===== config.mk =====
export PLATFORM = asap7
export DESIGN_NAME = axis_signal_gen_v6_ctrl
export DESIGN_NICKNAME = d
export VERILOG_FILES = /design/src/rtl/axis_signal_gen_v6_ctrl.sv
export SDC_FILE = /design/constraint.sdc
export NUM_CORES = 1
export LEC_CHECK = 0
export ABC_AREA = 1
export BUFFER_PORTS_ARGS = -buffer_cell BUFx3_ASAP7_75t_R
export CAP_MARGIN = 20
export CORE_AREA = 2.5 2.5 45.1 41.1
export CORNER = BC
export CTS_CLUSTER_DIAMETER = 30
export DETAILED_ROUTE_END_ITERATION = 7
export DIE_AREA = 0 0 47.6 43.6
export MAX_ROUTING_LAYER = M5
export PLACE_DENSITY = 0.73
export SKIP_LAST_GASP = 1
export SLEW_MARGIN = 20
export SYNTH_ARGS = -nofsm -noshare
export SYNTH_HDL_FRONTEND = slang
export SYNTH_SLANG_ARGS = --single-unit

===== constraint.sdc =====
# times in ps, capacitances in fF
create_clock -name aclk -period 795 [get_ports aclk]
set_input_delay 159 -clock aclk [delete_from_list [all_inputs] [get_ports aclk]]
set_output_delay 159 -clock aclk [all_outputs]
set_load 2 [all_outputs]

===== src/rtl/axis_signal_gen_v6_ctrl.sv =====
// Signal-generator control: snapshots waveform registers on each we_reg rising edge
// into a descriptor FIFO and streams each descriptor REP+1 times over an AXIS master.
module axis_signal_gen_v6_ctrl #(
  parameter int FREQW  = 32,
  parameter int PHASEW = 32,
  parameter int ADDRW  = 16,
  parameter int GAINW  = 16,
  parameter int NSAMPW = 16,
  parameter int REPW   = 8,
  parameter int DEPTH  = 8,
  parameter int TDATAW = 128
) (
  input  logic                       aclk,
  input  logic                       rst,
  input  logic [FREQW-1:0]           freq_reg,
  input  logic [PHASEW-1:0]          phase_reg,
  input  logic [ADDRW-1:0]           addr_reg,
  input  logic [GAINW-1:0]           gain_reg,
  input  logic [NSAMPW-1:0]          nsamp_reg,
  input  logic [1:0]                 outsel_reg,
  input  logic                       mode_reg,
  input  logic                       stdysel_reg,
  input  logic                       phrst_reg,
  input  logic [REPW-1:0]            rep_reg,
  input  logic                       we_reg,
  input  logic                       flush,
  output logic                       m_axis_tvalid,
  input  logic                       m_axis_tready,
  output logic [TDATAW-1:0]          m_axis_tdata,
  output logic [$clog2(DEPTH):0]     fifo_count,
  output logic                       ovf,
  output logic                       busy
);

  localparam int DESCW     = FREQW + PHASEW + ADDRW + GAINW + NSAMPW + 5;
  localparam int ENTW      = DESCW + REPW;
  localparam int AW        = $clog2(DEPTH);
  localparam int CW        = AW + 1;
  localparam int PHRST_BIT = DESCW - 1;
  localparam logic [CW-1:0] DEPTH_C = CW'(DEPTH);

  generate
    if (DESCW > TDATAW) begin : g_tdata_too_narrow
      $error("axis_signal_gen_v6_ctrl: descriptor fields exceed TDATAW");
    end
    if (DEPTH < 2 || (DEPTH & (DEPTH - 1)) != 0) begin : g_bad_depth
      $error("axis_signal_gen_v6_ctrl: DEPTH must be a power of 2 and >= 2");
    end
  endgenerate

  typedef enum logic {IDLE, SEND} state_t;

  state_t              state_q, state_d;
  logic                we_d_q;
  logic [ENTW-1:0]     mem_q [DEPTH];
  logic [AW-1:0]       wr_ptr_q, wr_ptr_d, rd_ptr_q, rd_ptr_d;
  logic [CW-1:0]       count_q, count_d;
  logic [REPW-1:0]     rep_cnt_q, rep_cnt_d;
  logic                tvalid_q, tvalid_d;
  logic [TDATAW-1:0]   tdata_q, tdata_d;
  logic                ovf_q, ovf_d;

  logic                push_req, push_ok, pop, hs, fifo_empty;
  logic [ENTW-1:0]     entry_in, head;

  always_comb begin
    push_req   = we_reg & ~we_d_q;
    entry_in   = {rep_reg, phrst_reg, stdysel_reg, mode_reg, outsel_reg,
                  nsamp_reg, gain_reg, addr_reg, phase_reg, freq_reg};
    head       = mem_q[rd_ptr_q];
    fifo_empty = (count_q == '0);
    hs         = tvalid_q & m_axis_tready;

    state_d    = state_q;
    rep_cnt_d  = rep_cnt_q;
    tvalid_d   = tvalid_q;
    tdata_d    = tdata_q;
    pop        = 1'b0;

    unique case (state_q)
      IDLE: begin
        if (!fifo_empty && !flush) begin
          pop       = 1'b1;
          tdata_d   = TDATAW'(head[DESCW-1:0]);
          rep_cnt_d = head[ENTW-1:DESCW];
          tvalid_d  = 1'b1;
          state_d   = SEND;
        end
      end
      SEND: begin
        if (hs) begin
          if (rep_cnt_q != '0 && !flush) begin
            // Repeats replay the same descriptor; only the first beat may reset phase.
            rep_cnt_d          = rep_cnt_q - REPW'(1);
            tdata_d[PHRST_BIT] = 1'b0;
          end else if (!fifo_empty && !flush) begin
            pop       = 1'b1;
            tdata_d   = TDATAW'(head[DESCW-1:0]);
            rep_cnt_d = head[ENTW-1:DESCW];
          end else begin
            tvalid_d = 1'b0;
            state_d  = IDLE;
          end
        end
      end
      default: state_d = IDLE;
    endcase

    if (flush) rep_cnt_d = '0;

    // A full FIFO still accepts when the head leaves in the same cycle; flush discards.
    push_ok  = push_req & ~flush & ((count_q != DEPTH_C) | pop);
    wr_ptr_d = wr_ptr_q + AW'(push_ok);
    rd_ptr_d = rd_ptr_q + AW'(pop);
    count_d  = count_q;
    unique case ({push_ok, pop})
      2'b10:   count_d = count_q + CW'(1);
      2'b01:   count_d = count_q - CW'(1);
      default: count_d = count_q;
    endcase
    ovf_d = ovf_q | (push_req & ~push_ok);

    if (flush) begin
      wr_ptr_d = '0;
      rd_ptr_d = '0;
      count_d  = '0;
      ovf_d    = 1'b0;
    end
  end

  always_ff @(posedge aclk) begin
    if (rst) begin
      state_q   <= IDLE;
      we_d_q    <= 1'b1;
      wr_ptr_q  <= '0;
      rd_ptr_q  <= '0;
      count_q   <= '0;
      rep_cnt_q <= '0;
      tvalid_q  <= 1'b0;
      tdata_q   <= '0;
      ovf_q     <= 1'b0;
    end else begin
      state_q   <= state_d;
      we_d_q    <= we_reg;
      wr_ptr_q  <= wr_ptr_d;
      rd_ptr_q  <= rd_ptr_d;
      count_q   <= count_d;
      rep_cnt_q <= rep_cnt_d;
      tvalid_q  <= tvalid_d;
      tdata_q   <= tdata_d;
      ovf_q     <= ovf_d;
    end
  end

  always_ff @(posedge aclk) begin
    if (push_ok && !rst) mem_q[wr_ptr_q] <= entry_in;
  end

  assign m_axis_tvalid = tvalid_q;
  assign m_axis_tdata  = tdata_q;
  assign fifo_count    = count_q;
  assign ovf           = ovf_q;
  assign busy          = (state_q == SEND) | (count_q != '0);

endmodule


; Word level (Yosys, flattened, before mapping)
; Memory sizes are Yosys's and may differ from the RTL's. A register that Yosys moved wholly into a read port is not among the register bits.
; Index checks and enable logic that the tools add are counted.
[totals]
inputBits = 130
regBits = 150
ram_bits = 1000
elab_cells = 74
mem_count = 1
output_inout_bits = 135
[classes]
n_addsub = 5
n_mux = 26
reduce_logical = 13
bitwise = 12
n_eq_ne = 7
[memory_table]
columns = name, depth, word_bits, read_ports, rd_ports_with_merged_regs, wr, line_no
row1 = mem_q, 8, 125, 1, 1, 1, 55  ; logic [ENTW-1:0] mem_q [DEPTH];
[op_table]
columns = cell, count
row1 = $mux W128, 2
row2 = $pmux W128 S2, 1
row3 = $mux W116, 1
row4 = $mux W8, 3
row5 = $pmux W8 S2, 1
row6 = $mux W1, 12
row7 = $mux W11, 1
row8 = $pmux W4 S2, 1
row9 = $reduce_bool A8 Y1, 1
row10 = $sub A8 B1 Y8 const B, 1
row11 = $add A3 B1 Y3, 2
row12 = $ne A2 B2 Y1 const B, 3
row13 = $pmux W1 S2, 3
row14 = $and A1 B1 Y1, 5
row15 = $add A4 B1 Y4 const B, 1
row16 = $logic_not A4 Y1, 1
row17 = $ne A4 B4 Y1 const B, 1
row18 = $not A1 Y1, 4
row19 = $reduce_and A4 Y1, 1
row20 = $reduce_bool A4 Y1, 1
row21 = $sub A4 B1 Y4 const B, 1
row22 = $logic_and A1 B1 Y1, 3
row23 = $logic_not A1 Y1, 3
row24 = $mux W3, 1
row25 = 7 further kinds, 9

; Depth between registers and ports, before layout
; Gate-level depths: netlist (run 1).
[logic_depth]
depth_word = 12
ltp_mapped = 12
depth_no_buf = 11

; Worst setup path before layout (run 1)
; OpenSTA, ideal clock, no wires.
[synth_path]
path_kind = input -> register
start = input m_axis_tready
end = memory mem_q[0][109] (netlist bit)
t_required_ps = 779.8
stages = 10
setup_ps = 15.2
path_buffers = 2
setup_slack_ps = 431.9
arrival_time_ps = 347.9
path_cell_list = AO21x2 INVx2 AOI21x1 NAND2x1 AOI21x1 NAND2x2 BUFx2 BUFx2 OA21x2 NOR2x1
[synth_via]
elab_chain_cells = 8
[synth_lines]
columns = element, line_no
row1 = from (decl), 28  ; input logic m_axis_tready,
row2 = $and A1 B1 Y1, 72  ; hs = tvalid_q & m_axis_tready;
row3 = $mux W1, 91  ; if (hs) begin
row4 = $pmux W1 S2, 80  ; unique case (state_q)
row5 = $or A1 B1 Y1, 112  ; push_ok = push_req & ~flush & ((count_q != DEPTH_C) | pop);
row6 = $and A1 B1 Y1, 112
row7 = $logic_and A1 B1 Y1, 156  ; if (push_ok && !rst) mem_q[wr_ptr_q] <= entry_in;
row8 = $mux W1, 156
row9 = $mux W1 (not written as such), 156
row10 = to (decl), 55
; No other way between the ends.

; Worst setup path after layout (run 1)
[layout_path]
start = input rst
end = memory mem_q[5][32] (netlist bit)
[layout_via]
elab_chain_cells = 4
[layout_lines]
columns = element, line_no
row1 = from (decl), 14  ; input logic rst,
row2 = $logic_not A1 Y1, 156
row3 = $logic_and A1 B1 Y1, 156
row4 = $mux W1, 156
row5 = $mux W1 (not written as such), 156
; No other way between the ends.

==> impl_results.md, run 1 <==
- R2r setup slk: 293 ps
- CP Capture Type: flop
- Sw Ratio: 23.0%
- Clock tree buffer depth: 3
- # port buffers: around 250
- Post-synthesis xor/xnor area fraction: 0.0916%
- Worst Setup Start Kind: primary input
- DRT antenna net count: 0
- Hold buffer count at CTS: 0
- Internal power: about 3700 µW
- Maximum vdd drop: 3.08 mV
- Synthesized-area fraction occupied by and/or/nand/nor cells: 24.8%
- R2R Path Start: rd_ptr_q[1]$_SDFF_PP0_
- Non-filler instance count after layout: 7,114
- Finished Cell Area: 905 µm²
- Crit-path max FO: 72
- Most area-hungry cell type in the Yosys netlist: DFFHQNx1
- IO Count: between 200 and 300
- WL final: 21,100 µm
- Share of cells above drive strength 1: 18.9%
- Final Cycle Share: about 64%
- Synthesized flop and latch total: 1,139
- DR iter-0 viols: 1,280
- Placed cells: 7,000
- Netlist Area Pre-Place: 876 µm²
- Logic pwr share: 11.0%
- Fmax: 1960 MHz
- DR vias/cell: 8.59
- ANT cells: 0
- Failing checks: slew limit
- FF+latch area: between 300 and 400 µm²
- Area occupied by multi-input gates: 458 µm²
- Most area-consuming cells after synthesis: DFFHQNx1 (38%), NOR2x1 (7.5%), OAI21x1 (7.0%), OA21x2 (6.2%), AND4x1 (5.8%)
- GPL Wtd Cong: 0.586
- Hold depth: 1
- Hold_sp: m_axis_tdata[5]$_SDFFE_PP0P_
- Static Leak: 0.587 µW
- Setup_tns: 0 ps
- Clk pwr share: 40.8%
- Yosys top cell area share: 37.9%
- Hold Vio Cnt, Final: 0
- Post-layout minimum cycle time: 510 ps
- Seq pwr share: 48.2%
- CP required: roughly 860 ps
- CTS tree: done
- Initial core utilization: 53.7%
- RSZ-0062 raised after global routing: false
- Most frequent cells in the layout: DFFHQNx1 (1,135), INVx1 (748), NOR2x1 (747)
- First-pass GRT wire length: 31,800 µm
- HP Class: reg2reg
- Vias: 61,100
- Clock latency on the worst-skew pair: ~76 ps
- Area share of fa/ha/maj cells after synthesis: 0.0233%
- Average size of a mapped cell: 0.126 µm²
- Net switching power: 1110 µW
- Die area: 2080 µm²
- Worst-path clk slew: 14 ps
- Synth cell types: 32
- Drt drc: 0
- Global route overflow: 0
- Post-DP HPWL: 11,600 µm
- Max-slew violation count: between 100 and 150
- Worst Reg-to-Reg Cells: 10
- Async S/R FF share, synth: 0%
- Final setup viols: 0
- GRT Total Usage: 15.4%
- Synth Flop Type: DFFHQNx1
- Total CTS buffers: 57
- Max_cap viols: 0
- Number of global-route vias before repair: 55,400
- Compound-Gate Fraction of Synth Area: a little over a quarter
- Crit Path Category: in2reg
- Die width: between 40 and 50 µm
- Die H: ~44 µm
- Arrival @ worst endpoint: 571 ps
- Post-CTS Setup Inserts: 0
- DR WL/cell: 2.97 µm
- Mapped Cells: 6,961
- Pre-Repair DR Iteration Count: 7
- Area delta synth->final: 3.32%
- Htree depth: 2
- Number of fill cells: 8,353
- Worst hold path endpoint: m_axis_tdata[5]$_SDFFE_PP0P_
- Reg-to-reg endpoint: m_axis_tdata[77]$_SDFFE_PP0P_
- Status: finished, violations left
- Final core occ: between 50% and 60%
- Row count: approximately 140
- Yosys warning count: 1
- Worst-margin pin slew: 472 ps
- Nets@finish: 6,844
- Largest net degree at the start of global routing: 169
- Clock Skew: 9.30 ps
- Root Buffer: BUFx16f
- PwrDens: 5330 nW/µm²
- Core box area: approximately 1600 µm²
- DP Area: 869 µm²
- CTS Sinks: ~1,100
- Register area share after synthesis: 37.9%
- Relative slew slack: -47.4%
- Commonest non-fill, non-tap cell in the layout: DFFHQNx1
- Largest family of logic cells by synthesized area: compound AO/OA/AOI/OAI gates
- Cts repair resizes: 0
cell type report:
type / instances / area share (%)
Clock buffer: 96 / 3.49
Clock inverter: 8 / 0.103
Inverter: 758 / 3.69
Multi-Input combinational cell: 4378 / 50.6
Sequential cell: 1139 / 36.7
Tap cell: 356 / 1.15
Tie cell: 11 / 0.0532
Timing Repair Buffer: 368 / 4.21
Yosys cell counts, types with 116 or more instances:
library cell and n:
OA211x2 233, OA21x2 530, AO21x1 543, AOI21x1 250
AND4x1 499, OAI21x1 522, DFFHQNx1 1139, AOI211x1 116
NAND3x1 253, NOR2x1 751, AND3x1 135, INVx1 755
BUFx2 565, NAND2x1 519
sequential cells by signal (all words and copies together) (netlist names):
signal,count
rd_ptr_q,3
fifo_count,4
rep_cnt_q,8
mem_q,1000
m_axis_tdata,117
wr_ptr_q,3
m_axis_tvalid,1
state_q,1
ovf,1
we_d_q,1
how the worst max path moves through the flow:
stage	startpoint	end	slack, ps	depth (start not counted)
after floorplan	m_axis_tready	mem_q[0][109]$_DFFE_PP_	432	10
after global placement	m_axis_tready	mem_q[0][105]$_DFFE_PP_	198	10
after detailed placement	rst	mem_q[5][72]$_DFFE_PP_	217	7
after CTS	rst	mem_q[5][33]$_DFFE_PP_	308	7
after global routing	rst	mem_q[5][31]$_DFFE_PP_	281	7
final	rst	mem_q[5][32]$_DFFE_PP_	285	7
logic make-up (layout without fill, tap and decap cells):
logic type | after synthesis | after routing
XOR/XNOR | 5 | 5
buffers and inverters | 1443 | 1230
AND/OR/NAND/NOR | 2177 | 2177
adder cells (fa/ha/maj) | 1 | 1
AO/OA/AOI/OAI | 2195 | 2195
other | 1 | 11
flip-flops | 1139 | 1139
power groups by stage:
stage | Clock (µW) | Combinational, µW | Sequential, µW
after global routing | 2030 | 555 | 2330
after global placement | 0 | 524 | 2400
after CTS | 1970 | 529 | 2330
after detailed placement | 0 | 527 | 2400
after floorplan | 0 | 432 | 2400
final | 1970 | 532 | 2330
worst max-delay path, stage by stage:
cell    delay [ps]
BUFx4           39
NOR2x2          82
AND2x4          57
INVx3           81
BUFx6f          51
OA21x2          30
NOR2x1           8
routing by layer:
layer / wire [µm] / up-vias / global-route usage [%]
M6: 0 / 0 / -
M3: 10200 / 3749 / 24.2
M7: 0 / - / -
M2: 7930 / 34100 / 28.2
M5: 608 / 0 / 2.14
M4: 2330 / 367 / 2.66
M1: - / 22900 / -
stage by stage:
stage | worst slack, ps | total power, µW | hold WS, ps
2_1_floorplan | 432 | 2830 | 39.1
3_3_place_gp | 198 | 2930 | 40.3
3_5_place_dp | 217 | 2930 | 40.1
4_1_cts | 308 | 4830 | 40.9
5_1_grt | 281 | 4910 | 41.4
6_report | 285 | 4820 | 40.3
No activity file was read; power rests on OpenSTA's default activity.
==> run 2, diff against run 1 <==
--- a/config.mk
+++ b/config.mk
@@ -5,16 +5,16 @@
 export SDC_FILE = /design/constraint.sdc
 export NUM_CORES = 1
 export LEC_CHECK = 0
-export ABC_AREA = 1
+export ABC_AREA = 0
 export BUFFER_PORTS_ARGS = -buffer_cell BUFx3_ASAP7_75t_R
 export CAP_MARGIN = 20
-export CORE_AREA = 2.5 2.5 45.1 41.1
+export CORE_AREA = 2.5 2.5 41.9 38.1
 export CORNER = BC
 export CTS_CLUSTER_DIAMETER = 30
 export DETAILED_ROUTE_END_ITERATION = 7
-export DIE_AREA = 0 0 47.6 43.6
+export DIE_AREA = 0 0 44.4 40.6
 export MAX_ROUTING_LAYER = M5
-export PLACE_DENSITY = 0.73
+export PLACE_DENSITY = 0.76
 export SKIP_LAST_GASP = 1
 export SLEW_MARGIN = 20
 export SYNTH_ARGS = -nofsm -noshare
==> constraint.sdc (replaced) <==
# times in ps, capacitances in fF
create_clock -name aclk -period 420 [get_ports aclk]
set_input_delay 84 -clock aclk [delete_from_list [all_inputs] [get_ports aclk]]
set_output_delay 84 -clock aclk [all_outputs]
set_load 2 [all_outputs]
==> run 2 against run 1 <==
  * The run now ends clean
  * Critical path depth is the same
  * Via count shrank 19%
  * Setup slack lost 260 ps
  * Synthesized cell count shrank 16%
  * Critical endpoint is now mem_q[1][59]$_DFFE_PP_
  * Highest routed layer unchanged
==> impl_results.md, run 2 <==
- CP Capture Type: flop
- Clock Skew: 9.41 ps
- Largest family of logic cells by synthesized area: compound AO/OA/AOI/OAI gates
- Final setup viols: 0
- Mapped Cells: roughly 5,900
- Final worst slack: just under 30 ps
- GRT Total Usage: 13.2%
- Largest register FFs: around 1,000
- Drt drc: 0
- Most area-consuming cells after synthesis: DFFHQNx1 (44%), NAND2x1 (11%), OA211x2 (9.4%), OA21x2 (8.3%), AO21x1 (7.8%)
- Max_cap viols: 0
- CTS tree: done
- CP Cell Sequence: AND4x2 > AO21x2 > AO31x2 > NAND2x2 > BUFx24 > NAND2x1 > OA21x2
- Non-filler instance count after layout: around 6,200
- Worst Setup Start Kind: flop
- CTS Sinks: 1,139
- Htree depth: 2
- GPL Wtd Cong: 0.577
- Most frequent cells in the layout: DFFHQNx1 (1,136), NAND2x1 (971), AO21x1 (669)
- Post-layout minimum cycle time: 391 ps
- Synthesized flop and latch total: 1,139
- Crit-path max FO: 68
- Area delta synth->final: 4.31%
- DR WL/cell: between 2 and 3 µm
- Total CTS buffers: 56
- RSZ-0062 raised after global routing: false
- Yosys top cell area share: 44.5%
- IO Count: 265
- Post-synthesis xor/xnor area fraction: less than 1%
- Fmax: 2560 MHz
- DR iter-0 viols: approximately 1,300
- Synthesized-area fraction occupied by and/or/nand/nor cells: 19.9%
- Post-DP HPWL: 9710 µm
- Async S/R FF share, synth: 0%
- Die width: between 40 and 50 µm
- ANT cells: 0
- Synth cell types: 36
- DRT antenna net count: 0
- Compound-Gate Fraction of Synth Area: 26.1%
- Maximum vdd drop: roughly 5.0 mV
- Worst-margin pin slew: 251 ps
- Slowest-stage cell, CP: DFFHQNx1
- Share of cells above drive strength 1: 30.2%
- DR vias/cell: 7.99
- Post-CTS Setup Inserts: 0
- Initial core utilization: 53.7%
- Core box area: 1390 µm²
- Row count: roughly 130
- Crit Path Category: reg2reg
- Number of fill cells: 6,847
- Average size of a mapped cell: 0.127 µm²
- Largest Register: mem_q
- Final Cycle Share: between 90% and 100%
- Area share of fa/ha/maj cells after synthesis: less than 1%
- Max-slew violation count: 0
- Netlist Area Pre-Place: 747 µm²
- Placed cells: 6,102
- Relative slew slack: 21.5%
- Die area: 1800 µm²
- Most frequent cell after synthesis: DFFHQNx1
- Die H: approximately 41 µm
- Most area-hungry cell type in the Yosys netlist: DFFHQNx1
- Setup_tns: 0 ps
- Cts repair resizes: 0
- Hold Vio Cnt, Final: 0
- Synth Flop Type: DFFHQNx1
- Arrival @ worst endpoint: 461 ps
- Register area share after synthesis: 44.5%
- Global route overflow: 0
- Top post-synthesis cells by count: DFFHQNx1 (1,139), NAND2x1 (973), AO21x1 (669)
- Clock tree buffer depth: 3
- Commonest non-fill, non-tap cell in the layout: DFFHQNx1
- Static Leak: 0.569 µW
- HP Class: in2reg
- Status: finished clean
- Nets@finish: 5,963
- Yosys warning count: 1
- Root Buffer: BUFx8
- CP required: 490 ps
- Pre-Repair DR Iteration Count: 5
- First-pass GRT wire length: 23,900 µm
- # port buffers: 253
- PwrDens: 11,100 nW/µm²
- Hold buffer count at CTS: 0
- Largest net degree at the start of global routing: 133
- Number of global-route vias before repair: 42,900
- Clock latency on the worst-skew pair: between 80 and 90 ps
- Worst-path clk slew: 15 ps
- Worst slack, placed: 60.0 ps
- WL final: 15,800 µm
- Crit path largest cell delay: 54 ps
- Vias: 49,600
[run 2: per-stage QoR]
stage               hold WS [ps]  utilization [%]  power [µW]  cell area (µm²)
floorplan                   43.3                -        5500              747
global placement            44.1             54.2        5700              754
detailed placement          44.0             54.2        5710              754
CTS                         2.35             56.0        8650              779
global route                4.63             56.0        8810              779
finish                      15.0             56.0        8620              779
[run 2: layer usage]
layer / up-vias / track usage, % / routed length [µm]
M2: 27400 / 25.7 / 6440
M6: 0 / - / 0
M7: - / - / 0
M5: 0 / 2.23 / 510
M1: 19300 / - / -
M4: 279 / 2.03 / 1590
M3: 2674 / 19.6 / 7310
[run 2: worst max-delay path: cells and delay by family, from the launching register on]
| kind | cells | cell delay (ps) |
|---|---|---|
| flip-flops | 1 | 54 |
| AO/OA/AOI/OAI | 3 | 91 |
| AND/OR/NAND/NOR | 3 | 105 |
| buffers and inverters | 1 | 37 |
[run 2: path summary, 6_finish.rpt]
check / startpoint / endpoint / slack, ps / cells past startpoint
worst min register to register: mem_q[2][122]$_DFFE_PP_ / mem_q[2][122]$_DFFE_PP_ / 45 / 2
worst max-delay path: rep_cnt_q[1]$_SDFFE_PP0P_ / mem_q[1][59]$_DFFE_PP_ / 29 / 7
worst max register to register: rep_cnt_q[1]$_SDFFE_PP0P_ / mem_q[1][59]$_DFFE_PP_ / 29 / 7
worst min-delay path: rst / state_q$_SDFF_PP0_ / 15 / 2
[run 2: logic make-up after synthesis]
group,after synthesis
buffers and inverters,1105
adders and majority gates,1
AOI/OAI and AO/OA,1910
DFF,1139
xor gates and xnor gates,10
and+or+nand+nor,1697
other,1
[run 2: final cells by class]
type	instances	area, µm²	area share, %
inverters	620	27.2	3.49
tie cells	11	0.481	0.0618
clock buffers	91	23.5	3.02
repair buffers	386	37.9	4.87
multi-input cells	3618	346	44.5
clock inverters	14	1.78	0.228
well taps	328	9.56	1.23
flip-flops and latches	1139	332	42.6
[run 2: report_power, final]
| group | internal, µW | switching [µW] |
|---|---|---|
| Sequential | 4400 | 154 |
| Clock | 1600 | 1460 |
| Combinational | 612 | 397 |
